This run uses the ASAP7 PDK with modified .lib files. The gates' delay, capacitance and power values were changed, so the results differ from those of the original ASAP7. The other PDK files (.lef, .gds, wire RC) are unchanged.

<file path="src/rtl/fetch_pkg.sv">
// Shared types and constants for the instruction fetch stage.
// The state enum is also used to decode the debug state output.
package fetch_pkg;

  typedef enum logic [1:0] {
    ST_RST   = 2'd0,
    ST_FETCH = 2'd1,
    ST_HOLD  = 2'd2,
    ST_KILL  = 2'd3
  } fetch_state_e;

  localparam logic [31:0] WORD_BYTES       = 32'd4;
  localparam logic [31:0] DEFAULT_RESET_PC = 32'h0000_0000;

  function automatic logic [31:0] word_align(input logic [31:0] addr);
    return addr & ~32'h0000_0003;
  endfunction

endpackage

</file>
<file path="src/rtl/fetch_skid_buf.sv">
// One-entry skid buffer holding {instr, pc} for a word that returns while
// the decode stage is stalled and the output slot is still occupied.
module fetch_skid_buf
  import fetch_pkg::*;
(
  input  logic        clk,
  input  logic        reset,
  input  logic        load,
  input  logic        drain,
  input  logic        flush,
  input  logic [31:0] instr_in,
  input  logic [31:0] pc_in,
  output logic        full,
  output logic [31:0] instr_q,
  output logic [31:0] pc_q
);

  logic        r_full;
  logic [31:0] r_instr;
  logic [31:0] r_pc;

  // Flush wins over load so a redirect never leaves a stale entry behind.
  always_ff @(posedge clk) begin
    if (reset || flush) begin
      r_full <= 1'b0;
    end else if (load) begin
      r_full <= 1'b1;
    end else if (drain) begin
      r_full <= 1'b0;
    end
  end

  always_ff @(posedge clk) begin
    if (reset) begin
      r_instr <= '0;
      r_pc    <= '0;
    end else if (load) begin
      r_instr <= instr_in;
      r_pc    <= pc_in;
    end
  end

  assign full    = r_full;
  assign instr_q = r_instr;
  assign pc_q    = r_pc;

endmodule

</file>
<file path="src/rtl/instr_fetch.sv">
// Instruction fetch stage: owns the PC, requests words from instruction
// memory and presents a registered instruction with its PC to decode.
module instr_fetch
  import fetch_pkg::*;
#(
  parameter logic [31:0] RESET_PC = DEFAULT_RESET_PC
) (
  input  logic        clk,
  input  logic        reset,
  output logic        imem_req,
  output logic [31:0] imem_addr,
  input  logic        imem_ready,
  input  logic [31:0] imem_rdata,
  input  logic        stall_id,
  input  logic        redirect_valid,
  input  logic [31:0] redirect_pc,
  output logic        instr_valid,
  output logic [31:0] instr_out,
  output logic [31:0] pc_out,
  output logic [31:0] pc_plus4_out,
  output logic [1:0]  dbg_state
);

  // Handshakes: a memory word transfers on a cycle with imem_req=1 and
  // imem_ready=1, and imem_addr never changes while imem_req=1 waits for
  // imem_ready. The decode stage takes instr_out on a cycle with
  // instr_valid=1 and stall_id=0; with stall_id=1 the outputs are held.

  fetch_state_e r_state;
  fetch_state_e w_state_nxt;
  logic [31:0]  r_pc;
  logic [31:0]  w_pc_nxt;
  logic [31:0]  r_pending;
  logic [31:0]  w_pending_nxt;
  logic         r_valid;
  logic         w_valid_nxt;
  logic [31:0]  r_instr;
  logic [31:0]  w_instr_nxt;
  logic [31:0]  r_pc_out;
  logic [31:0]  w_pc_out_nxt;
  logic [31:0]  r_pc4_out;
  logic [31:0]  w_pc4_out_nxt;
  logic         w_req;
  logic         w_skid_load;
  logic         w_skid_drain;
  logic         w_skid_flush;
  logic         w_skid_full;
  logic [31:0]  w_skid_instr;
  logic [31:0]  w_skid_pc;
  logic [31:0]  w_target;
  logic [31:0]  w_pc_inc;
  logic         w_slot_free;

  assign w_target    = word_align(redirect_pc);
  assign w_pc_inc    = r_pc + WORD_BYTES;
  assign w_slot_free = !r_valid || !stall_id;

  fetch_skid_buf u_skid (
    .clk      (clk),
    .reset    (reset),
    .load     (w_skid_load),
    .drain    (w_skid_drain),
    .flush    (w_skid_flush),
    .instr_in (imem_rdata),
    .pc_in    (r_pc),
    .full     (w_skid_full),
    .instr_q  (w_skid_instr),
    .pc_q     (w_skid_pc)
  );

  always_ff @(posedge clk) begin
    if (reset) begin
      r_state   <= ST_RST;
      r_pc      <= word_align(RESET_PC);
      r_pending <= '0;
      r_valid   <= 1'b0;
      r_instr   <= '0;
      r_pc_out  <= '0;
      r_pc4_out <= '0;
    end else begin
      r_state   <= w_state_nxt;
      r_pc      <= w_pc_nxt;
      r_pending <= w_pending_nxt;
      r_valid   <= w_valid_nxt;
      r_instr   <= w_instr_nxt;
      r_pc_out  <= w_pc_out_nxt;
      r_pc4_out <= w_pc4_out_nxt;
    end
  end

  always_comb begin
    w_state_nxt   = r_state;
    w_pc_nxt      = r_pc;
    w_pending_nxt = r_pending;
    w_valid_nxt   = r_valid;
    w_instr_nxt   = r_instr;
    w_pc_out_nxt  = r_pc_out;
    w_pc4_out_nxt = r_pc4_out;
    w_req         = 1'b0;
    w_skid_load   = 1'b0;
    w_skid_drain  = 1'b0;
    w_skid_flush  = 1'b0;

    case (r_state)
      ST_RST: begin
        w_valid_nxt   = 1'b0;
        w_instr_nxt   = '0;
        w_pc_out_nxt  = '0;
        w_pc4_out_nxt = '0;
        w_pc_nxt      = redirect_valid ? w_target : word_align(RESET_PC);
        w_state_nxt   = ST_FETCH;
      end

      ST_FETCH: begin
        w_req = 1'b1;
        if (redirect_valid) begin
          w_valid_nxt  = 1'b0;
          w_skid_flush = 1'b1;
          if (imem_ready) begin
            w_pc_nxt = w_target;
          end else begin
            // Address must stay put until the stale request completes.
            w_pending_nxt = w_target;
            w_state_nxt   = ST_KILL;
          end
        end else if (imem_ready) begin
          if (w_slot_free) begin
            w_valid_nxt   = 1'b1;
            w_instr_nxt   = imem_rdata;
            w_pc_out_nxt  = r_pc;
            w_pc4_out_nxt = w_pc_inc;
            w_pc_nxt      = w_pc_inc;
          end else begin
            w_skid_load = 1'b1;
            w_state_nxt = ST_HOLD;
          end
        end else if (!stall_id) begin
          w_valid_nxt = 1'b0;
        end
      end

      ST_HOLD: begin
        if (redirect_valid) begin
          w_valid_nxt  = 1'b0;
          w_skid_flush = 1'b1;
          w_pc_nxt     = w_target;
          w_state_nxt  = ST_FETCH;
        end else if (!stall_id && w_skid_full) begin
          w_skid_drain  = 1'b1;
          w_valid_nxt   = 1'b1;
          w_instr_nxt   = w_skid_instr;
          w_pc_out_nxt  = w_skid_pc;
          w_pc4_out_nxt = w_skid_pc + WORD_BYTES;
          w_pc_nxt      = w_pc_inc;
          w_state_nxt   = ST_FETCH;
        end else if (!stall_id) begin
          w_state_nxt = ST_FETCH;
        end
      end

      ST_KILL: begin
        w_req       = 1'b1;
        w_valid_nxt = 1'b0;
        if (redirect_valid) begin
          w_skid_flush = 1'b1;
          if (imem_ready) begin
            w_pc_nxt    = w_target;
            w_state_nxt = ST_FETCH;
          end else begin
            w_pending_nxt = w_target;
          end
        end else if (imem_ready) begin
          w_pc_nxt    = r_pending;
          w_state_nxt = ST_FETCH;
        end
      end

      default: begin
        w_state_nxt = ST_RST;
      end
    endcase
  end

  assign imem_req     = w_req;
  assign imem_addr    = r_pc;
  assign instr_valid  = r_valid;
  assign instr_out    = r_instr;
  assign pc_out       = r_pc_out;
  assign pc_plus4_out = r_pc4_out;
  assign dbg_state    = r_state;

endmodule

</file>
<file path="config.mk">
export PLATFORM = asap7
export DESIGN_NAME = instr_fetch
export DESIGN_NICKNAME = d
export VERILOG_FILES = /design/src/rtl/fetch_pkg.sv /design/src/rtl/fetch_skid_buf.sv /design/src/rtl/instr_fetch.sv
export SDC_FILE = /design/constraint.sdc
export NUM_CORES = 1
export LEC_CHECK = 0
export BUFFER_PORTS_ARGS = -buffer_cell BUFx2_ASAP7_75t_R
export CORE_ASPECT_RATIO = 0.75
export CORE_MARGIN = 1.2
export CORE_UTILIZATION = 45
export CORNER = WC
export CTS_CLUSTER_DIAMETER = 8
export DETAILED_ROUTE_END_ITERATION = 8
export PLACE_DENSITY = 0.67
export SLEW_MARGIN = 20
export SYNTH_ARGS = -nofsm -noshare
export SYNTH_HDL_FRONTEND = slang
export SYNTH_SLANG_ARGS = --single-unit
export WC_NLDM_LIB_FILES = /design/modified/asap7sc7p5t_AO_RVT_SS_nldm_211120.lib /design/modified/asap7sc7p5t_INVBUF_RVT_SS_nldm_220122.lib /design/modified/asap7sc7p5t_OA_RVT_SS_nldm_211120.lib /design/modified/asap7sc7p5t_SIMPLE_RVT_SS_nldm_211120.lib /design/modified/asap7sc7p5t_SEQ_RVT_SS_nldm_220123.lib
</file>
<file path="constraint.sdc">
# times in ps, capacitances in fF
create_clock -name clk -period 1130 [get_ports clk]
set_input_delay 226 -clock clk [delete_from_list [all_inputs] [get_ports clk]]
set_output_delay 226 -clock clk [all_outputs]
set_load 1 [all_outputs]
</file>
<file path="asap7_excerpts/config.mk">
# From asap7/config.mk (excerpt)
# A value set with ?= is a default, which the design's own settings replace.
export DONT_USE_CELLS          = *x1p*_ASAP7* *xp*_ASAP7*
export DONT_USE_CELLS          += SDF* ICG*
export PLACE_DENSITY ?= 0.60
export MIN_ROUTING_LAYER       ?= M2
export MIN_CLK_ROUTING_LAYER   ?= M4
export MAX_ROUTING_LAYER       ?= M7
</file>
<file path="asap7_excerpts/tech.lef">
# From asap7/lef/asap7_tech_1x_201209.lef (excerpt)
LAYER M2
  TYPE ROUTING ;
  DIRECTION HORIZONTAL ;
  WIDTH 0.018 ;
  PITCH 0.045 0.036 ;
END M2
LAYER M3
  TYPE ROUTING ;
  DIRECTION VERTICAL ;
  PITCH 0.036 ;
  WIDTH 0.018 ;
END M3
LAYER M4
  TYPE ROUTING ;
  DIRECTION HORIZONTAL ;
  PITCH 0.048 ;
  WIDTH 0.024 ;
END M4
LAYER M5
  TYPE ROUTING ;
  DIRECTION VERTICAL ;
  PITCH 0.048 ;
  WIDTH 0.024 ;
END M5
LAYER M6
  TYPE ROUTING ;
  DIRECTION HORIZONTAL ;
  PITCH 0.064 ;
  WIDTH 0.032 ;
END M6
LAYER M7
  TYPE ROUTING ;
  DIRECTION VERTICAL ;
  PITCH 0.064 ;
  WIDTH 0.032 ;
  TYPE ROUTING ;
  DIRECTION VERTICAL ;
END M7
# From asap7/lef/asap7sc7p5t_28_R_1x_220121a.lef (excerpt)
SITE asap7sc7p5t
  CLASS CORE ;
  SIZE 0.054 BY 0.270 ;
END asap7sc7p5t
</file>
<file path="asap7_excerpts/setRC.tcl">
# From asap7/setRC.tcl (excerpt)
# Resistance in kohm and capacitance in fF, per um of wire. Final timing uses extracted values instead.
set_layer_rc -layer M2 -resistance 4.62311E-02 -capacitance 1.84542E-01
set_layer_rc -layer M3 -resistance 3.63251E-02 -capacitance 1.53955E-01
set_layer_rc -layer M4 -resistance 2.03083E-02 -capacitance 1.89434E-01
set_layer_rc -layer M5 -resistance 1.93005E-02 -capacitance 1.71593E-01
set_layer_rc -layer M6 -resistance 1.18619E-02 -capacitance 1.76146E-01
set_layer_rc -layer M7 -resistance 1.25311E-02 -capacitance 1.47030E-01
set_wire_rc -signal -resistance 3.23151E-02 -capacitance 1.73323E-01
set_wire_rc -clock -resistance 5.13971E-02 -capacitance 1.44549E-01
</file>
<file path="asap7_excerpts/modified/cells.lib">
/* modified .lib: these are not the original PDK's values */
/* Excerpt of the modified library that the flow read. Cells: for some kinds of gate, the type with
   the most total area after synthesis of the first run. Some cells of the worst setup path after
   layout of the first run are included. Delay tables are given for some arcs of that path, cut to
   the rows and columns near its slews and loads. Of an arc's conditions, only those that set its
   delay on the path are kept. The other tables are samples, cut to their first index points. All
   files have the units and conditions of the first. Other cells, attributes and tables are omitted.
   */
/* /design/modified/asap7sc7p5t_AO_RVT_SS_nldm_211120.lib (modified) */
library (asap7sc7p5t_AO_RVT_SS_nldm_211120) {
  delay_model : table_lookup;
  capacitive_load_unit (1,ff);
  leakage_power_unit : "1pW";
  time_unit : "1ps";
  voltage_unit : "1V";
  nom_voltage : 0.63;
  lu_table_template (delay_template_7x7_x1) {
    variable_1 : input_net_transition;
    variable_2 : total_output_net_capacitance;
  }
  power_lut_template (power_template_7x7_x1) {
    variable_1 : input_transition_time;
    variable_2 : total_output_net_capacitance;
  }
  cell (AO221x1_ASAP7_75t_R) {
    area : 0.1458;
    leakage_power () {
      value : 2872.4;
    }
    pin (Y) {
      direction : output;
      function : "(A1 * A2) + (B1 * B2) + (C)";
      max_capacitance : 46.08;
      timing () {
        related_pin : "A1";
        timing_sense : positive_unate;
        timing_type : combinational;
        cell_rise (delay_template_7x7_x1) {
          index_1 ("5, 10");
          index_2 ("0.72, 1.44, 2.88");
          values ( \
            "27.7659, 32.1207, 39.7056", \
            "28.8517, 33.2161, 40.8074" \
          );
        }
      }
      internal_power () {
        related_pin : "C";
        when : "(!A1 * !A2 * !B1 * !B2)";
        rise_power (power_template_7x7_x1) {
          index_1 ("5, 10");
          index_2 ("0.72, 1.44, 2.88");
          values ( \
            "0.102905, 0.106455, 0.109638", \
            "0.101271, 0.10491, 0.108212" \
          );
        }
      }
    }
    pin (A1) {
      direction : input;
      capacitance : 0.45027;
    }
    pin (A2) {
      direction : input;
      capacitance : 0.416808;
    }
    pin (B1) {
      direction : input;
      capacitance : 0.498166;
    }
    pin (B2) {
      direction : input;
      capacitance : 0.464593;
    }
    pin (C) {
      direction : input;
      capacitance : 0.461332;
    }
  }
}
/* /design/modified/asap7sc7p5t_INVBUF_RVT_SS_nldm_220122.lib (modified) */
library (asap7sc7p5t_INVBUF_RVT_SS_nldm_211120) {
  lu_table_template (delay_template_7x7_x1) {
    variable_1 : input_net_transition;
    variable_2 : total_output_net_capacitance;
  }
  cell (BUFx2_ASAP7_75t_R) {
    area : 0.0729;
    leakage_power () {
      value : 4073.54;
    }
    pin (Y) {
      direction : output;
      function : "A";
      max_capacitance : 92.16;
    }
    pin (A) {
      direction : input;
      capacitance : 0.440655;
    }
  }
  cell (BUFx6f_ASAP7_75t_R) {
    area : 0.1458;
    pin (Y) {
      direction : output;
      function : "A";
      max_capacitance : 184.32;
      timing () {
        related_pin : "A";
        timing_sense : positive_unate;
        timing_type : combinational;
        cell_rise (delay_template_7x7_x1) {
          index_1 ("10, 20, 40");
          index_2 ("23.04, 46.08, 92.16");
          values ( \
            "30.1508, 46.6247, 79.3868", \
            "32.4807, 48.9752, 81.7681", \
            "36.8711, 53.3491, 86.1373" \
          );
        }
      }
    }
    pin (A) {
      direction : input;
      capacitance : 0.973739;
    }
  }
  cell (INVx1_ASAP7_75t_R) {
    area : 0.04374;
    leakage_power () {
      value : 1301.17;
    }
    pin (Y) {
      direction : output;
      function : "!A";
      max_capacitance : 46.08;
    }
    pin (A) {
      direction : input;
      capacitance : 0.457225;
    }
  }
  cell (INVx2_ASAP7_75t_R) {
    area : 0.05832;
    pin (Y) {
      direction : output;
      function : "!A";
      max_capacitance : 92.16;
      timing () {
        related_pin : "A";
        timing_sense : negative_unate;
        timing_type : combinational;
        cell_rise (delay_template_7x7_x1) {
          index_1 ("40, 80, 160, 320");
          index_2 ("1.44, 2.88, 5.76");
          values ( \
            "16.8113, 22.9178, 31.8248", \
            "22.2088, 30.6687, 43.2108", \
            "29.0707, 40.5847, 58.04", \
            "37.6277, 53.5256, 77.7871" \
          );
        }
      }
    }
    pin (A) {
      direction : input;
      capacitance : 0.876394;
    }
  }
}
/* /design/modified/asap7sc7p5t_OA_RVT_SS_nldm_211120.lib (modified) */
library (asap7sc7p5t_OA_RVT_SS_nldm_211120) {
  lu_table_template (delay_template_7x7_x1) {
    variable_1 : input_net_transition;
    variable_2 : total_output_net_capacitance;
  }
  power_lut_template (power_template_7x7_x1) {
    variable_1 : input_transition_time;
    variable_2 : total_output_net_capacitance;
  }
  cell (OA211x2_ASAP7_75t_R) {
    area : 0.11664;
    leakage_power () {
      value : 5050.62;
    }
    pin (Y) {
      direction : output;
      function : "(A1 * B * C) + (A2 * B * C)";
      max_capacitance : 92.16;
      timing () {
        related_pin : "B";
        timing_sense : positive_unate;
        timing_type : combinational;
        when : "(A1 * A2 * C)";
        cell_fall (delay_template_7x7_x1) {
          index_1 ("10, 20, 40");
          index_2 ("1.44, 2.88, 5.76");
          values ( \
            "56.5437, 63.018, 73.1915", \
            "59.8744, 66.346, 76.5036", \
            "67.1797, 73.647, 83.8537" \
          );
        }
      }
      internal_power () {
        related_pin : "C";
        when : "(!A1 * A2 * B)";
        rise_power (power_template_7x7_x1) {
          index_1 ("5, 10, 20");
          index_2 ("1.44, 2.88");
          values ( \
            "0.157182, 0.161301", \
            "0.156443, 0.160574", \
            "0.155142, 0.159601" \
          );
        }
      }
    }
    pin (A1) {
      direction : input;
      capacitance : 0.493245;
    }
    pin (A2) {
      direction : input;
      capacitance : 0.524729;
    }
    pin (B) {
      direction : input;
      capacitance : 0.397787;
    }
    pin (C) {
      direction : input;
      capacitance : 0.40892;
    }
  }
}
/* /design/modified/asap7sc7p5t_SIMPLE_RVT_SS_nldm_211120.lib (modified) */
library (asap7sc7p5t_SIMPLE_RVT_SS_nldm_211120) {
  lu_table_template (delay_template_7x7_x1) {
    variable_1 : input_net_transition;
    variable_2 : total_output_net_capacitance;
  }
  cell (AND3x1_ASAP7_75t_R) {
    area : 0.08748;
    leakage_power () {
      value : 2563.26;
    }
    pin (Y) {
      direction : output;
      function : "(A * B * C)";
      max_capacitance : 46.08;
    }
    pin (A) {
      direction : input;
      capacitance : 0.422474;
    }
    pin (B) {
      direction : input;
      capacitance : 0.393572;
    }
    pin (C) {
      direction : input;
      capacitance : 0.392964;
    }
  }
  cell (AND4x1_ASAP7_75t_R) {
    area : 0.10206;
    pin (Y) {
      direction : output;
      function : "(A * B * C * D)";
      max_capacitance : 46.08;
      timing () {
        related_pin : "D";
        timing_sense : positive_unate;
        timing_type : combinational;
        cell_rise (delay_template_7x7_x1) {
          index_1 ("40, 80, 160");
          index_2 ("0.72, 1.44, 2.88");
          values ( \
            "46.3055, 52.3358, 62.52", \
            "51.3257, 57.5622, 67.9343", \
            "59.1819, 65.5424, 76.2572" \
          );
        }
      }
    }
    pin (A) {
      direction : input;
      capacitance : 0.425857;
    }
    pin (B) {
      direction : input;
      capacitance : 0.393425;
    }
    pin (C) {
      direction : input;
      capacitance : 0.390628;
    }
    pin (D) {
      direction : input;
      capacitance : 0.40539;
    }
  }
  cell (NAND2x1_ASAP7_75t_R) {
    area : 0.08748;
    leakage_power () {
      value : 2835.32;
    }
    pin (Y) {
      direction : output;
      function : "(!A) + (!B)";
      max_capacitance : 46.08;
      timing () {
        related_pin : "B";
        timing_sense : negative_unate;
        timing_type : combinational;
        cell_fall (delay_template_7x7_x1) {
          index_1 ("40, 80, 160");
          index_2 ("0.72, 1.44, 2.88");
          values ( \
            "19.5606, 25.153, 33.9569", \
            "25.039, 32.7105, 44.8843", \
            "31.4939, 42.2153, 58.9346" \
          );
        }
      }
    }
    pin (A) {
      direction : input;
      capacitance : 1.05438;
    }
    pin (B) {
      direction : input;
      capacitance : 1.05387;
    }
  }
  cell (NOR2x1_ASAP7_75t_R) {
    area : 0.08748;
    leakage_power () {
      value : 2556.28;
    }
    pin (Y) {
      direction : output;
      function : "(!A * !B)";
      max_capacitance : 46.08;
      timing () {
        related_pin : "A";
        timing_sense : negative_unate;
        timing_type : combinational;
        cell_rise (delay_template_7x7_x1) {
          index_1 ("5, 10, 20");
          index_2 ("0.72, 1.44");
          values ( \
            "11.1558, 14.8758", \
            "12.4614, 16.2091", \
            "14.7218, 18.4974" \
          );
        }
      }
    }
    pin (A) {
      direction : input;
      capacitance : 0.874391;
    }
    pin (B) {
      direction : input;
      capacitance : 0.888758;
    }
  }
  cell (OR3x1_ASAP7_75t_R) {
    area : 0.08748;
    leakage_power () {
      value : 3292.77;
    }
    pin (Y) {
      direction : output;
      function : "(A) + (B) + (C)";
      max_capacitance : 46.08;
      timing () {
        related_pin : "A";
        timing_sense : positive_unate;
        timing_type : combinational;
        cell_rise (delay_template_7x7_x1) {
          index_1 ("5, 10");
          index_2 ("0.72, 1.44");
          values ( \
            "13.2831, 16.6481", \
            "14.4872, 17.8689" \
          );
        }
      }
    }
    pin (A) {
      direction : input;
      capacitance : 0.444835;
    }
    pin (B) {
      direction : input;
      capacitance : 0.413831;
    }
    pin (C) {
      direction : input;
      capacitance : 0.414253;
    }
  }
  cell (XNOR2x2_ASAP7_75t_R) {
    area : 0.16038;
    leakage_power () {
      value : 4624.74;
    }
    pin (Y) {
      direction : output;
      function : "(A * B) + (!A * !B)";
      max_capacitance : 92.16;
      timing () {
        related_pin : "A";
        timing_sense : positive_unate;
        timing_type : combinational;
        when : "B";
        cell_rise (delay_template_7x7_x1) {
          index_1 ("5, 10");
          index_2 ("1.44, 2.88");
          values ( \
            "31.2591, 37.028", \
            "32.5564, 38.3273" \
          );
        }
      }
    }
    pin (A) {
      direction : input;
      capacitance : 0.947301;
    }
    pin (B) {
      direction : input;
      capacitance : 0.901731;
    }
  }
}
/* /design/modified/asap7sc7p5t_SEQ_RVT_SS_nldm_220123.lib (modified) */
library (asap7sc7p5t_SEQ_RVT_SS_nldm_220123) {
  lu_table_template (delay_template_7x7) {
    variable_1 : input_net_transition;
    variable_2 : total_output_net_capacitance;
  }
  power_lut_template (passive_power_template_7x1) {
    variable_1 : input_transition_time;
  }
  cell (DFFHQNx1_ASAP7_75t_R) {
    area : 0.2916;
    leakage_power () {
      value : 7272.43;
    }
    pin (QN) {
      direction : output;
      function : "IQN";
      max_capacitance : 46.08;
      timing () {
        related_pin : "CLK";
        timing_sense : non_unate;
        timing_type : rising_edge;
        cell_rise (delay_template_7x7) {
          index_1 ("5, 10, 20");
          index_2 ("0.72, 1.44");
          values ( \
            "40.6472, 45.1555", \
            "41.7133, 46.2185", \
            "43.8846, 48.387" \
          );
        }
      }
    }
    pin (CLK) {
      direction : input;
      capacitance : 0.473436;
      internal_power () {
        when : "(!D * !QN)";
        fall_power (passive_power_template_7x1) {
          index_1 ("5, 10, 20");
          values ( \
            "0.631823, 0.628879, 0.623143" \
          );
        }
      }
    }
    pin (D) {
      direction : input;
      capacitance : 0.55621;
    }
    ff (IQN,IQNN) {
      clocked_on : "CLK";
      next_state : "!D";
    }
  }
}
</file>
# results with the modified .lib
# [After elaboration in Yosys (flattened, before gate mapping)]
# Index checks and enable logic that the tools add are counted.
[op_classes] addsub=2 eq_ne=18 n_mux=54 n_bitwise=1 reduce_logical=16
[op_table] cell="$mux 32" n=22
[op_table] cell="$pmux 32 s3" n=3
[op_table] cell="$pmux 32 s4" n=1
[op_table] cell="$add 32x3->32 const B" n=2
[op_table] cell="$mux 1" n=18
[op_table] cell="$ne 3x3->1 const B" n=6
[op_table] cell="$mux 2" n=8
[op_table] cell="$ne 2x2->1 const B" n=6
[op_table] cell="$ne 4x4->1 const B" n=3
[op_table] cell="$pmux 2 s4" n=1
[op_table] cell="$reduce_and 3->1" n=2
[op_table] cell="$reduce_and 6->1" n=1
[op_table] cell="$reduce_and 5->1" n=1
[op_table] cell="$eq 2x2->1 const B" n=2
[op_table] cell="$reduce_and 4->1" n=1
[op_table] cell="$reduce_or 2->1" n=2
[op_table] cell="$pmux 1 s3" n=1
[op_table] cell="$reduce_bool 3->1" n=1
[op_table] cell="$reduce_or 3->1" n=1
[op_table] cell="$eq 2x1->1 const B" n=1
[op_table] cell="$logic_not 1->1" n=2
[op_table] cell="$logic_not 2->1" n=1
[op_table] cell="$logic_or 1x1->1" n=2
[op_table] cell="$reduce_bool 2->1" n=1
[op_table] cell="other kinds (2)" n=2
[word_totals] reg_bits=226 input_bits=69 output_inout_bits=132 elab_cells=101

# [Longest topological paths before layout]
# Gate-level depths: netlist of the first run.
[depth] depth_word=7 ltp_mapped=10 ltp_nobuf=6

# [By module]
# Synthesis of the first run repeated with hierarchy kept, for this count alone.
[unflattened] hier_cells=1473 hier_area_um2=186.609
[modules_own_cells] module="instr_fetch" instances=1 cells_per_inst=1127 area_each_um2=141.980 seq_area_each_um2=46.364
[modules_own_cells] module="fetch_skid_buf" instances=1 cells_per_inst=346 area_each_um2=44.629 seq_area_each_um2=18.954

# [Worst setup path before layout of the first run]
# OpenSTA, ideal clock, no wires.
[synth_timing] kind="input -> register" startpoint="input port stall_id" endpoint="register r_pc4_out[10], in the netlist pc_plus4_out[10]" setup_ps=16.8 arrival_ps=498.6 required_ps=1113.2 setup_slack_ps=614.6 cell_stages=9 path_buffers=4 path_cell_list="BUFx2 -> INVx1 -> OR4x1 -> AND3x1 -> NAND2x1 -> BUFx2 -> BUFx2 -> BUFx2 -> OA21x2"
[synth_between] elab_chain_len=4 elab_cells_between_ends=6 cone_classes="eq/ne: 2; reduce/logical: 4"
[synth_rtl] element="from (decl)" line="instr_fetch.sv:14" text="input logic stall_id,"
[synth_rtl] element="$logic_not 1->1 (*)"
[synth_rtl] element="$logic_and 1x1->1 / $logic_or 1x1->1 (equally long branches)" line="instr_fetch.sv:148, instr_fetch.sv:56"
[synth_rtl] element="$ne 2x2->1 (no source line)"
[synth_rtl] element="$reduce_and 6->1 (no source line) (*)"
[synth_rtl] element="to (signal assigned)" line="instr_fetch.sv:87" text="r_pc4_out <= w_pc4_out_nxt;"
[synth_rtl] element="to (decl)" line="instr_fetch.sv:41" text="logic [31:0] r_pc4_out;"
# Every way passes the cells marked *; elsewhere a longest branch is shown, timed or not.
# A chain may end at the register's enable or synchronous reset.

# [Worst setup path in the final report of the first run]
[layout_timing] startpoint="input port redirect_valid" endpoint="register u_skid.r_pc[26], in the netlist u_skid.pc_q[26]"
[layout_between] elab_chain_len=2
[layout_rtl] element="from (decl)" line="instr_fetch.sv:15" text="input logic redirect_valid,"
[layout_rtl] element="$mux 1" line="instr_fetch.sv:116" text="if (redirect_valid) begin"
[layout_rtl] element="$mux 1" line="instr_fetch.sv:104" text="case (r_state)"
[layout_rtl] element="to (signal assigned)" line="fetch_skid_buf.sv:39" text="r_pc <= pc_in;"
[layout_rtl] element="to (decl)" line="fetch_skid_buf.sv:20" text="logic [31:0] r_pc;"
# No other way between the ends.

# [The excerpt's cells in the synthesized netlist of the first run]
[synth_cell_usage] cell_type="DFFHQNx1" n=224 area_um2=65.318
[synth_cell_usage] cell_type="OA211x2" n=204 area_um2=23.795
[synth_cell_usage] cell_type="AO221x1" n=83 area_um2=12.101
[synth_cell_usage] cell_type="BUFx2" n=148 area_um2=10.789
[synth_cell_usage] cell_type="INVx1" n=212 area_um2=9.273
[synth_cell_usage] cell_type="NAND2x1" n=98 area_um2=8.573
[synth_cell_usage] cell_type="OR3x1" n=50 area_um2=4.374
[synth_cell_usage] cell_type="XNOR2x2" n=15 area_um2=2.406
[synth_cell_usage] cell_type="NOR2x1" n=18 area_um2=1.575
[synth_cell_usage] cell_type="AND3x1" n=15 area_um2=1.312
[synth_cell_usage] cell_type="AND4x1" n=6 area_um2=0.612
[synth_cell_usage] cell_type="BUFx6f" n=3 area_um2=0.437
[synth_cell_usage] cell_type="other types (26)" n=339 area_um2=37.339
[synth_cell_usage] cell_type="total" n=1415 area_um2=177.905

# [Worst setup path after layout of the first run, arc by arc]
# With extracted wires. A load is pins plus wire; the timer also models wire resistance, so a delay can differ from the table's value at that load.
[layout_launch] kind="input -> register" input_arrival_ps=226.0
[layout_arcs] cell_type="BUFx2" arc="A to Y" edge_in_out="fall to fall" wire_delay_in_ps=0.0 input_slew_ps=0.1 output_load_fF=0.68 cell_delay_ps=15.6
[layout_arcs] cell_type="BUFx3" arc="A to Y" edge_in_out="fall to fall" wire_delay_in_ps=0.1 input_slew_ps=7.3 output_load_fF=43.89 cell_delay_ps=44.4
[layout_arcs] cell_type="INVx2" arc="A to Y" edge_in_out="fall to rise" wire_delay_in_ps=18.2 input_slew_ps=130.2 output_load_fF=0.54 cell_delay_ps=20.0
[layout_arcs] cell_type="BUFx3" arc="A to Y" edge_in_out="rise to rise" wire_delay_in_ps=0.0 input_slew_ps=26.8 output_load_fF=38.69 cell_delay_ps=64.0
[layout_arcs] cell_type="AND3x1" arc="C to Y" edge_in_out="rise to rise" wire_delay_in_ps=14.2 input_slew_ps=144.0 output_load_fF=7.55 cell_delay_ps=94.9
[layout_arcs] cell_type="AND4x1" arc="D to Y" edge_in_out="rise to rise" wire_delay_in_ps=0.6 input_slew_ps=112.4 output_load_fF=1.61 cell_delay_ps=62.0
[layout_arcs] cell_type="BUFx6f" arc="A to Y" edge_in_out="rise to rise" wire_delay_in_ps=0.1 input_slew_ps=35.5 output_load_fF=65.05 cell_delay_ps=47.7
[layout_arcs] cell_type="NAND2x1" arc="B to Y" edge_in_out="rise to fall" wire_delay_in_ps=30.3 input_slew_ps=149.4 output_load_fF=0.54 cell_delay_ps=28.1
[layout_arcs] cell_type="OA211x2" arc="B to Y" edge_in_out="fall to fall" wire_delay_in_ps=0.0 input_slew_ps=37.5 output_load_fF=0.71 cell_delay_ps=63.0
[layout_capture] arrival_ps=729.3 required_ps=1194.7 setup_slack_ps=465.4

# results with the modified .lib
==> results by group, run 1 <==
Logic synthesis
  – Most area-hungry cell type in the Yosys netlist: DFFHQNx1
  – Synth cell types: 38
  – Post-synth top cells: DFFHQNx1 (224), INVx1 (212), OA211x2 (204)
  – Syn Inst Count: 1415
  – Yosys reg bits: 224
  – Mean Syn Cell Area: 0.1257 um2
  – Synthesized cell area: 177.9 um2
  – Most used DFF post-synth: DFFHQNx1
  – Ys Warns: 1
  – Count leader, synth: DFFHQNx1
  – Top cells by area, synth: DFFHQNx1 (37%), OA211x2 (13%), AO221x1 (6.8%), BUFx2 (6.1%), INVx1 (5.2%)
  – Post-synth ARST share: 0%
  – Syn_nets: about 1500
  – Share of the synthesized area in the top cell type: 36.72%
  – Seq/Total Area, Yosys: 36.72%

Floorplan
  – Die Ht: 19.62 um
  – Die X: 25.36 um
  – I/O Pins: 201
  – Row count: 63
  – Core Region: 389.5 um2
  – Die area: 497.5 um2
  – Starting Density: 45.68%

Timing
  – Final worst path period share: 58.82%
  – RSZ-0062 raised after global routing: no
  – Measured slew at the worst slew-check pin: 243.7 ps
  – Pins Over Slew Limit: 0
  – TNS Setup: 0 ps
  – Fin crit period: 664.6 ps
  – Setup Skew: 6.996 ps
  – Fin. Hold Viols: 0
  – Slack of the critical path: 465.4 ps
  – Rel. slew slack: a little under a quarter
  – Fmax: 1505 MHz
  – # setup viols final: 0

Run status
  – Status: finished clean

Critical path
  – Critical Path Sink Type: flop
  – Setup Crit Path Kind: in -> reg
  – Critical Path Slowest Stage Cell: AND3x1
  – Crit-path cells: BUFx2 -> BUFx3 -> INVx2 -> BUFx3 -> AND3x1 -> AND4x1 -> BUFx6f -> NAND2x1 -> OA211x2
  – Cell mode on critical path: BUFx3
  – Critical Path Start Type: input port
  – Data required, critical path: around 1200 ps
  – CP arrival: 729 ps
  – Worst-path maximum fanout: 69
  – Max incr delay on CP: roughly 95 ps

Final layout
  – # nets final: 1569
  – Design area: ~200 um2
  – N_diodes: 0
  – Share of cells above drive strength 1: between 40% and 50%
  – Post-layout util: 49.87%
  – Synth-to-Final Area Change: 9.171%
  – Fillcell total: 2006

GRT
  – Largest net degree at the start of global routing: between 90 and 100
  – Vias in the first global route: 11930
  – Global-route wire length before repair: 7163 um
  – GRT overflow: 0
  – Tot GR Track Use: between 10 and 15%

Placed design
  – Pre-CTS setup slack: ~410 ps
  – Placed inst area: 186.4 um2
  – GPL Wtd Cong: 0.6040
  – Number of I/O port buffers: 198
  – Post-DP HPWL: 3402 um

Clock network
  – CTS root buffer: BUFx8
  – CTS clk-pin slew, worst paths: 15 ps
  – Cts hold-fix bufs: 0
  – Clk sinks: ~220
  – H-tree levels: 1
  – TritonCTS clock tree: done
  – Post-CTS Resized: 0
  – Post-CTS Setup Repair Bufs: 0
  – CTS max path bufs: 3
  – CTS Buf Count: 17
  – Clk Latency, worst-skew pair: 75 ps

Drt
  – Routed Antenna Nets: 0
  – M2 WL: 1986 um
  – DRT Pass-1 Iters: 6
  – Iteration-0 DRC Markers: between 500 and 600
  – Max Used Layer: M6
  – Routed wire per std cell: 3.016 um
  – M3 wire len: 2049 um
  – Drt drc: 0
  – Vias: 14310
  – Vias per cell: around 8.7
  – WL final: 4934 um
  – WL M4: 713 um

Min path
  – Hold WC Path Type: reg -> reg

Run
  – Max-cap violations: 0

Power and ir drop
  – VDD IR-drop max: roughly 1.6 mV
  – Leakage: 5176 nW
  – Power Dens Cells: 2979 mW/mm2
## layout make-up
class,instances,area (um2),area share (%)
Sequential cell,224,65.32,33.63
Clock inverter,10,1.545,0.7957
Inverter,212,9.317,4.797
Multi-Input combinational cell,825,91.82,47.28
Clock buffer,19,5.657,2.913
Timing Repair Buffer,220,16.88,8.693
Tap cell,126,3.674,1.892
## power by group
part / internal, mW / switching, mW
Sequential: 0.283 / 0.00774
Combinational: 0.0520 / 0.0440
Clock: 0.113 / 0.0739
Total: 0.448 / 0.126
## flip-flops by register name (all words and copies together), names as in the netlist
register / flops
instr_out: 32
u_skid.instr_q: 32
pc_plus4_out: 30
r_pending: 30
u_skid.full: 1
dbg_state: 2
instr_valid: 1
u_skid.pc_q: 32
imem_addr: 32
pc_out: 32
## per-layer routing
metal	GRT usage [%]	vias to the layer above
M1	-	5189
M2	29.30	7732
M3	19.73	1198
M4	4.416	185
M5	2.562	6
M6	0	0
M7	0	-
## worst paths after layout
path / from / to / slack [ps] / depth (start not counted)
setup reg to reg: dbg_state[1] / pc_plus4_out[18] / 600 / 8
hold reg to reg: pc_plus4_out[9] / pc_plus4_out[9] / 53 / 1
hold / removal: pc_plus4_out[9] / pc_plus4_out[9] / 53 / 1
setup / recovery: redirect_valid / u_skid.pc_q[26] / 465 / 9
## cell usage in the layout, fill, tap and decap left out, drive strengths merged
cell / count
OA31: 2
OA22: 2
INV: 219
AO22: 1
NOR3: 2
OA222: 2
AND3: 15
CKINVDC: 3
XNOR2: 19
AND2: 13
XOR2: 11
OA33: 1
OAI22: 2
OA211: 204
AOI221: 5
AOI211: 9
AOI21: 16
OAI21: 27
AO31: 2
NAND2: 98
OA21: 67
AO221: 83
OR5: 13
BUF: 239
DFFHQN: 224
NOR2: 18
OR3: 50
OR4: 16
AOI22: 1
AO222: 1
OR2: 48
AO32: 21
AO21: 63
AO33: 5
AND4: 6
AND5: 2
## worst max-delay path, delay by kind of cell
family | cells | cell delay (ps)
AOI/OAI and AO/OA | 1 | 63
buffers and inverters | 5 | 192
and+or+nand+nor | 3 | 185
## through the flow
step	total power, mW	instances	hold slack (ps)
after floorplan	0.3726	1415	49.09
after global placement	0.3961	1605	52.80
after detailed placement	0.3966	1605	53.19
after CTS	0.5787	1634	53.02
after global routing	0.5896	1636	54.80
final	0.5786	1636	53.25
## cells by family after synthesis
family	share of synthesized area (%)
AOI/OAI and AO/OA	34.55
DFF	36.72
xor gates and xnor gates	2.737
and+or+nand+nor	14.33
buffers and inverters	11.67
Power figures use the tool's default switching activity.
==> run 2, diff against run 1 <==
- clock period: 1130 -> 619 ps (I/O delays scaled with it)
# results with the modified .lib
==> results by group, run 2 (synthesis gave the netlist of run 1 again) <==
Floorplan
  – I/O Pins: about 200
  – Row count: 63
  – Die area: 497.5 um2
  – Core Region: 389.5 um2
  – Die X: 25.36 um
  – Starting Density: between 40% and 50%
  – Die Ht: between 15 and 20 um

Power and ir drop
  – Clock share of power: 33.7%
  – Switch Pwr: 236.9 uW
  – Sw Share: 22.04%
  – Internal power: 832.9 uW
  – Part of the power in registers: 49.5%
  – Tot Pwr: 1.075 mW
  – Comb pwr share: 16.7%
  – Leakage: between 5000 and 6000 nW
  – Power Dens Cells: 5467 mW/mm2
  – VDD IR-drop max: 2.346 mV

Clock network
  – CTS Buf Count: 18
  – Clk sinks: 224
  – CTS max path bufs: 3
  – H-tree levels: 1
  – TritonCTS clock tree: done
  – Clk Latency, worst-skew pair: 79 ps
  – CTS clk-pin slew, worst paths: roughly 14 ps
  – Post-CTS Setup Repair Bufs: 0
  – CTS root buffer: BUFx8
  – Cts hold-fix bufs: 0
  – Post-CTS Resized: 0

Run status
  – Status: finished clean

Critical path
  – CP arrival: 532 ps
  – Data required, critical path: 685 ps
  – Worst-path maximum fanout: 36
  – Cell mode on critical path: BUFx3
  – Max incr delay on CP: ~85 ps
  – Critical Path Sink Type: flop
  – Critical Path Start Type: flop
  – Setup Crit Path Kind: reg -> reg
  – Crit-path cells: INVx1 -> NAND2x1 -> BUFx3 -> OR5x1 -> BUFx3 -> OR2x2 -> OA211x2
  – Critical Path Slowest Stage Cell: DFFHQNx1

Placed design
  – Number of I/O port buffers: around 200
  – Post-DP HPWL: 3550 um
  – GPL Wtd Cong: 0.5867

GRT
  – Largest net degree at the start of global routing: 85
  – Vias in the first global route: 12090
  – Global-route wire length before repair: approximately 7300 um
  – GRT overflow: 0
  – Tot GR Track Use: 11.59%

Drt
  – Vias: 14520
  – Iteration-0 DRC Markers: 392
  – M3 wire len: roughly 2100 um
  – Routed Antenna Nets: 0
  – DRT Pass-1 Iters: 4
  – M2 WL: 1984 um
  – Max Used Layer: M6
  – WL final: 5017 um
  – WL M4: between 700 and 800 um
  – Drt drc: 0
  – Vias per cell: 8.789
  – Routed wire per std cell: 3.037 um

Final layout
  – Synth-to-Final Area Change: 10.53%
  – # nets final: 1583
  – N_diodes: 0
  – Share of cells above drive strength 1: 41.94%
  – Leading cell type in the layout, fill and taps excluded: DFFHQNx1
  – Commonest non-fill, non-tap cells in the layout: DFFHQNx1 (224), INVx1 (210), OA211x2 (204), BUFx2 (198), NAND2x1 (98)

Timing
  – Pins Over Slew Limit: 0
  – Fmax: 2148 MHz
  – Fin crit period: 465.5 ps
  – Fin. Hold Viols: 0
  – Final worst path period share: 75.20%
  – TNS Setup: 0 ps
  – # setup viols final: 0
  – Rel. slew slack: ~44%
  – Measured slew at the worst slew-check pin: 179.7 ps
  – RSZ-0062 raised after global routing: no
  – Setup Skew: about 9.9 ps

Min path
  – Hold WC Path Type: reg -> reg

Run
  – Max-cap violations: 0
run 2: changes by cell type in the layout (fill, tap and decap cells not counted), moves of 2 or more:
cell	change
CKINVDCx5p33	+2
BUFx6f	+10
INVx1	-3
BUFx3	+8
CKINVDCx6p67	+2
run 2: worst paths after layout:
path	cells after the start	from	endpoint	slack, ps
max	7	dbg_state[0]	u_skid.instr_q[17]	154
min	1	pc_plus4_out[9]	pc_plus4_out[9]	53
max reg2reg	7	dbg_state[0]	u_skid.instr_q[17]	154
min reg2reg	1	pc_plus4_out[9]	pc_plus4_out[9]	53
run 2: power groups by stage:
stage / Combinational, mW / Clock, mW / Sequential, mW
5_1_grt: 0.188 / 0.376 / 0.533
4_1_cts: 0.180 / 0.365 / 0.533
3_3_place_gp: 0.178 / 0 / 0.543
6_report: 0.180 / 0.363 / 0.533
3_5_place_dp: 0.179 / 0 / 0.543
2_1_floorplan: 0.140 / 0 / 0.536
run 2: per-layer routing:
metal	GRT usage, %	vias to the layer above
M2	29.88	7774
M4	5.004	216
M3	19.52	1304
M1	-	5221
M7	0	-
M6	0	0
M5	2.773	4
run 2: per-stage QoR:
stage / setup WS, ps / hold slack (ps) / std cells / util [%] / instance area [um2]
floorplan: 205.8 / 49.09 / 1415 / - / 177.9
global placement: 94.50 / 52.24 / 1620 / 48.31 / 188.2
detailed placement: 93.70 / 52.39 / 1620 / 48.31 / 188.2
CTS: 162.1 / 52.44 / 1652 / 50.49 / 196.6
global route: 141.4 / 54.03 / 1652 / 50.49 / 196.6
finish: 153.5 / 52.54 / 1652 / 50.49 / 196.6
run 2: area by class of cell:
cell class | count | area, um2
fill | 2032 | 192.8
multi-input combinational | 825 | 91.82
sequential | 224 | 65.32
timing repair buffer | 233 | 18.02
inverter | 212 | 9.317
clock buffer | 22 | 6.094
tap | 126 | 3.674
clock inverter | 10 | 2.391
run 2: worst max-delay path: cells and delay by family (launching register included):
family,cells,cell delay [ps]
flip-flops,1,85
buffers and inverters,3,156
AND/OR/NAND/NOR,3,133
AO/OA/AOI/OAI,1,54
==> run 3, diff against run 2 <==
- ABC_AREA: default -> 1
- PLACE_DENSITY: 0.67 -> 0.66
- clock period: 619 -> 454 ps (I/O delays scaled with it)
# results with the modified .lib
==> results by group, run 3 <==
Logic synthesis
  – Yosys reg bits: 224
  – Synth cell types: 37
  – Syn Inst Count: roughly 1700
  – Most area-hungry cell type in the Yosys netlist: DFFHQNx1
  – Synthesized cell area: about 200 um2
  – Seq/Total Area, Yosys: approximately a third
  – Syn_nets: about 1800
  – Share of the synthesized area in the top cell type: between 30% and 40%
  – Mean Syn Cell Area: 0.1184 um2
  – Post-synth top cells: INVx1 (284), DFFHQNx1 (224), OA21x2 (145)
  – Top cells by area, synth: DFFHQNx1 (32%), AOI21x1 (8.1%), OA21x2 (7.2%), INVx1 (6.1%), NAND2x1 (5.7%)
  – Ys Warns: 1
  – Most used DFF post-synth: DFFHQNx1
  – Count leader, synth: INVx1
  – Post-synth ARST share: 0%

Critical path
  – Setup Crit Path Kind: reg -> reg
  – R2R Path End: pc_out[15]
  – Worst-path maximum fanout: 35
  – Worst reg2reg path depth: 9
  – Critical Path Start Type: flop
  – Critical Path Sink Type: flop
  – CP arrival: ~450 ps
  – Flop-to-flop setup slack: 63 ps
  – Data required, critical path: 517 ps
  – Reg-to-reg startpoint: dbg_state[0]

Clock network
  – Clk sinks: 224
  – CTS clk-pin slew, worst paths: 14 ps
  – Post-CTS Setup Repair Bufs: 0
  – Post-CTS Resized: 0
  – Clk Latency, worst-skew pair: 75 ps
  – CTS Buf Count: 17
  – CTS root buffer: BUFx8
  – TritonCTS clock tree: done
  – CTS max path bufs: 3
  – Cts hold-fix bufs: 0
  – H-tree levels: 1

Placed design
  – Post-DP HPWL: a little under 4000 um
  – Placed insts: ~2000
  – GPL Wtd Cong: 0.6154
  – Number of I/O port buffers: 198

GRT
  – Vias in the first global route: 14430
  – Tot GR Track Use: 11.16%
  – GRT overflow: 0
  – Largest net degree at the start of global routing: 74
  – Global-route wire length before repair: 8003 um

Floorplan
  – Starting Density: 46.05%
  – I/O Pins: 201
  – Die X: 27.00 um
  – Die Ht: about 21 um
  – Core Region: 443.5 um2
  – Die area: roughly 560 um2
  – Row count: 67

Power and ir drop
  – Power Dens Cells: 7376 mW/mm2
  – Leakage: 6027 nW
  – VDD IR-drop max: 2.670 mV

Drt
  – Routed Antenna Nets: 0
  – DRT Pass-1 Iters: 6
  – Drt drc: 0
  – WL final: 5405 um
  – Iteration-0 DRC Markers: 476
  – Vias: between 15000 and 20000
  – Vias per cell: 7.991
  – Routed wire per std cell: roughly 2.7 um

Timing
  – Final worst path period share: between 80% and 90%
  – # setup viols final: 0
  – Fmax: 2555 MHz
  – Measured slew at the worst slew-check pin: about 180 ps
  – TNS Setup: 0 ps
  – Fin. Hold Viols: 0
  – Fin crit period: a little under 400 ps
  – RSZ-0062 raised after global routing: no
  – Rel. slew slack: 43.26%
  – Pins Over Slew Limit: 0
  – Setup Skew: 6.518 ps

Final layout
  – Commonest non-fill, non-tap cells in the layout: INVx1 (284), DFFHQNx1 (224), BUFx2 (198), OA21x2 (145), AOI21x1 (142)
  – Synth-to-Final Area Change: 10.19%
  – Multi-input logic area: around 120 um2
  – Fillcell total: 2420
  – Share of cells above drive strength 1: 33.90%
  – N_diodes: 0
  – Leading cell type in the layout, fill and taps excluded: INVx1
  – # nets final: 1931
  – Register Area: approximately 65 um2
  – Final cell count without fillers: 2004

Run status
  – Status: finished clean

Run
  – Max-cap violations: 0

Min path
  – Hold_sp: pc_out[19]
  – Hold EP: pc_out[19]
  – Hold WC Path Type: reg -> reg
  – Hold Path Cell Cnt: 1
==> run 3: changes by cell type after synthesis, sizes merged, moves of 54 or more <==
cell   before  now
AOI21      16  142
AND2       13   74
OA21       67  145
INV       212  292
AO21       63  117
NOR2       18  113
OA211     204   66
==> run 3: layout make-up <==
class,count,share of cell area (%)
multi-input combinational,1076,51.34
sequential,224,29.02
timing repair buffer,251,9.174
inverter,292,5.786
clock buffer,21,2.721
tap,134,1.736
clock inverter,6,0.2203
==> run 3: worst max-delay path, cell delays in order, from the launching register on <==
cell and delay, ps:
DFFHQNx1 50, BUFx3 36, NOR2x2 35, INVx2 16, OA21x2 35, NAND2x2 31
BUFx6f 30, BUFx6f 45, OA21x2 43, OA21x2 32
==> run 3: worst max path at each step <==
| stage | cells past startpoint | slack, ps | to | start |
|---|---|---|---|---|
| 6_report | 9 | 63 | pc_out[15] | dbg_state[0] |
| 5_1_grt | 8 | 52 | u_skid.instr_q[8] | dbg_state[1] |
| 4_1_cts | 8 | 73 | u_skid.pc_q[28] | dbg_state[1] |
| 3_5_place_dp | 9 | 44 | r_pending[14] | redirect_valid |
| 3_3_place_gp | 9 | 50 | r_pending[14] | redirect_valid |
| 2_1_floorplan | 10 | 94 | u_skid.pc_q[7] | redirect_valid |
==> run 3: cell families after synthesis <==
kind of cell | count (synthesis) | synth area share (%)
simple gates | 467 | 21.89
flops | 224 | 31.98
compound gates | 594 | 33.50
xor+xnor | 15 | 1.185
buf+inv | 425 | 11.44
==> run 3: per-stage QoR <==
stage	hold WS [ps]	worst slack [ps]	total power [mW]	utilization, %	cell area [um2]
after floorplan	43.84	94.49	1.103	-	204.2
after global placement	45.21	50.15	1.199	49.11	217.8
after global routing	46.23	51.61	1.695	50.74	225.0
after detailed placement	46.04	44.28	1.201	49.11	217.8
final	45.81	62.53	1.660	50.74	225.0
after CTS	45.85	73.30	1.663	50.60	224.4
==> run 3: routing by layer <==
layer | global-route usage, % | routed length (um)
M2 | 26.59 | 2114
M3 | 21.95 | 2501
M4 | 3.114 | 561
M5 | 2.631 | 228
M6 | 0 | 0
M7 | 0 | 0
==> run 3: where the power goes <==
| part | switching [mW] | internal, mW |
|---|---|---|
| Combinational | 0.194 | 0.222 |
| Sequential | 0.0261 | 0.739 |
| Clock | 0.181 | 0.291 |
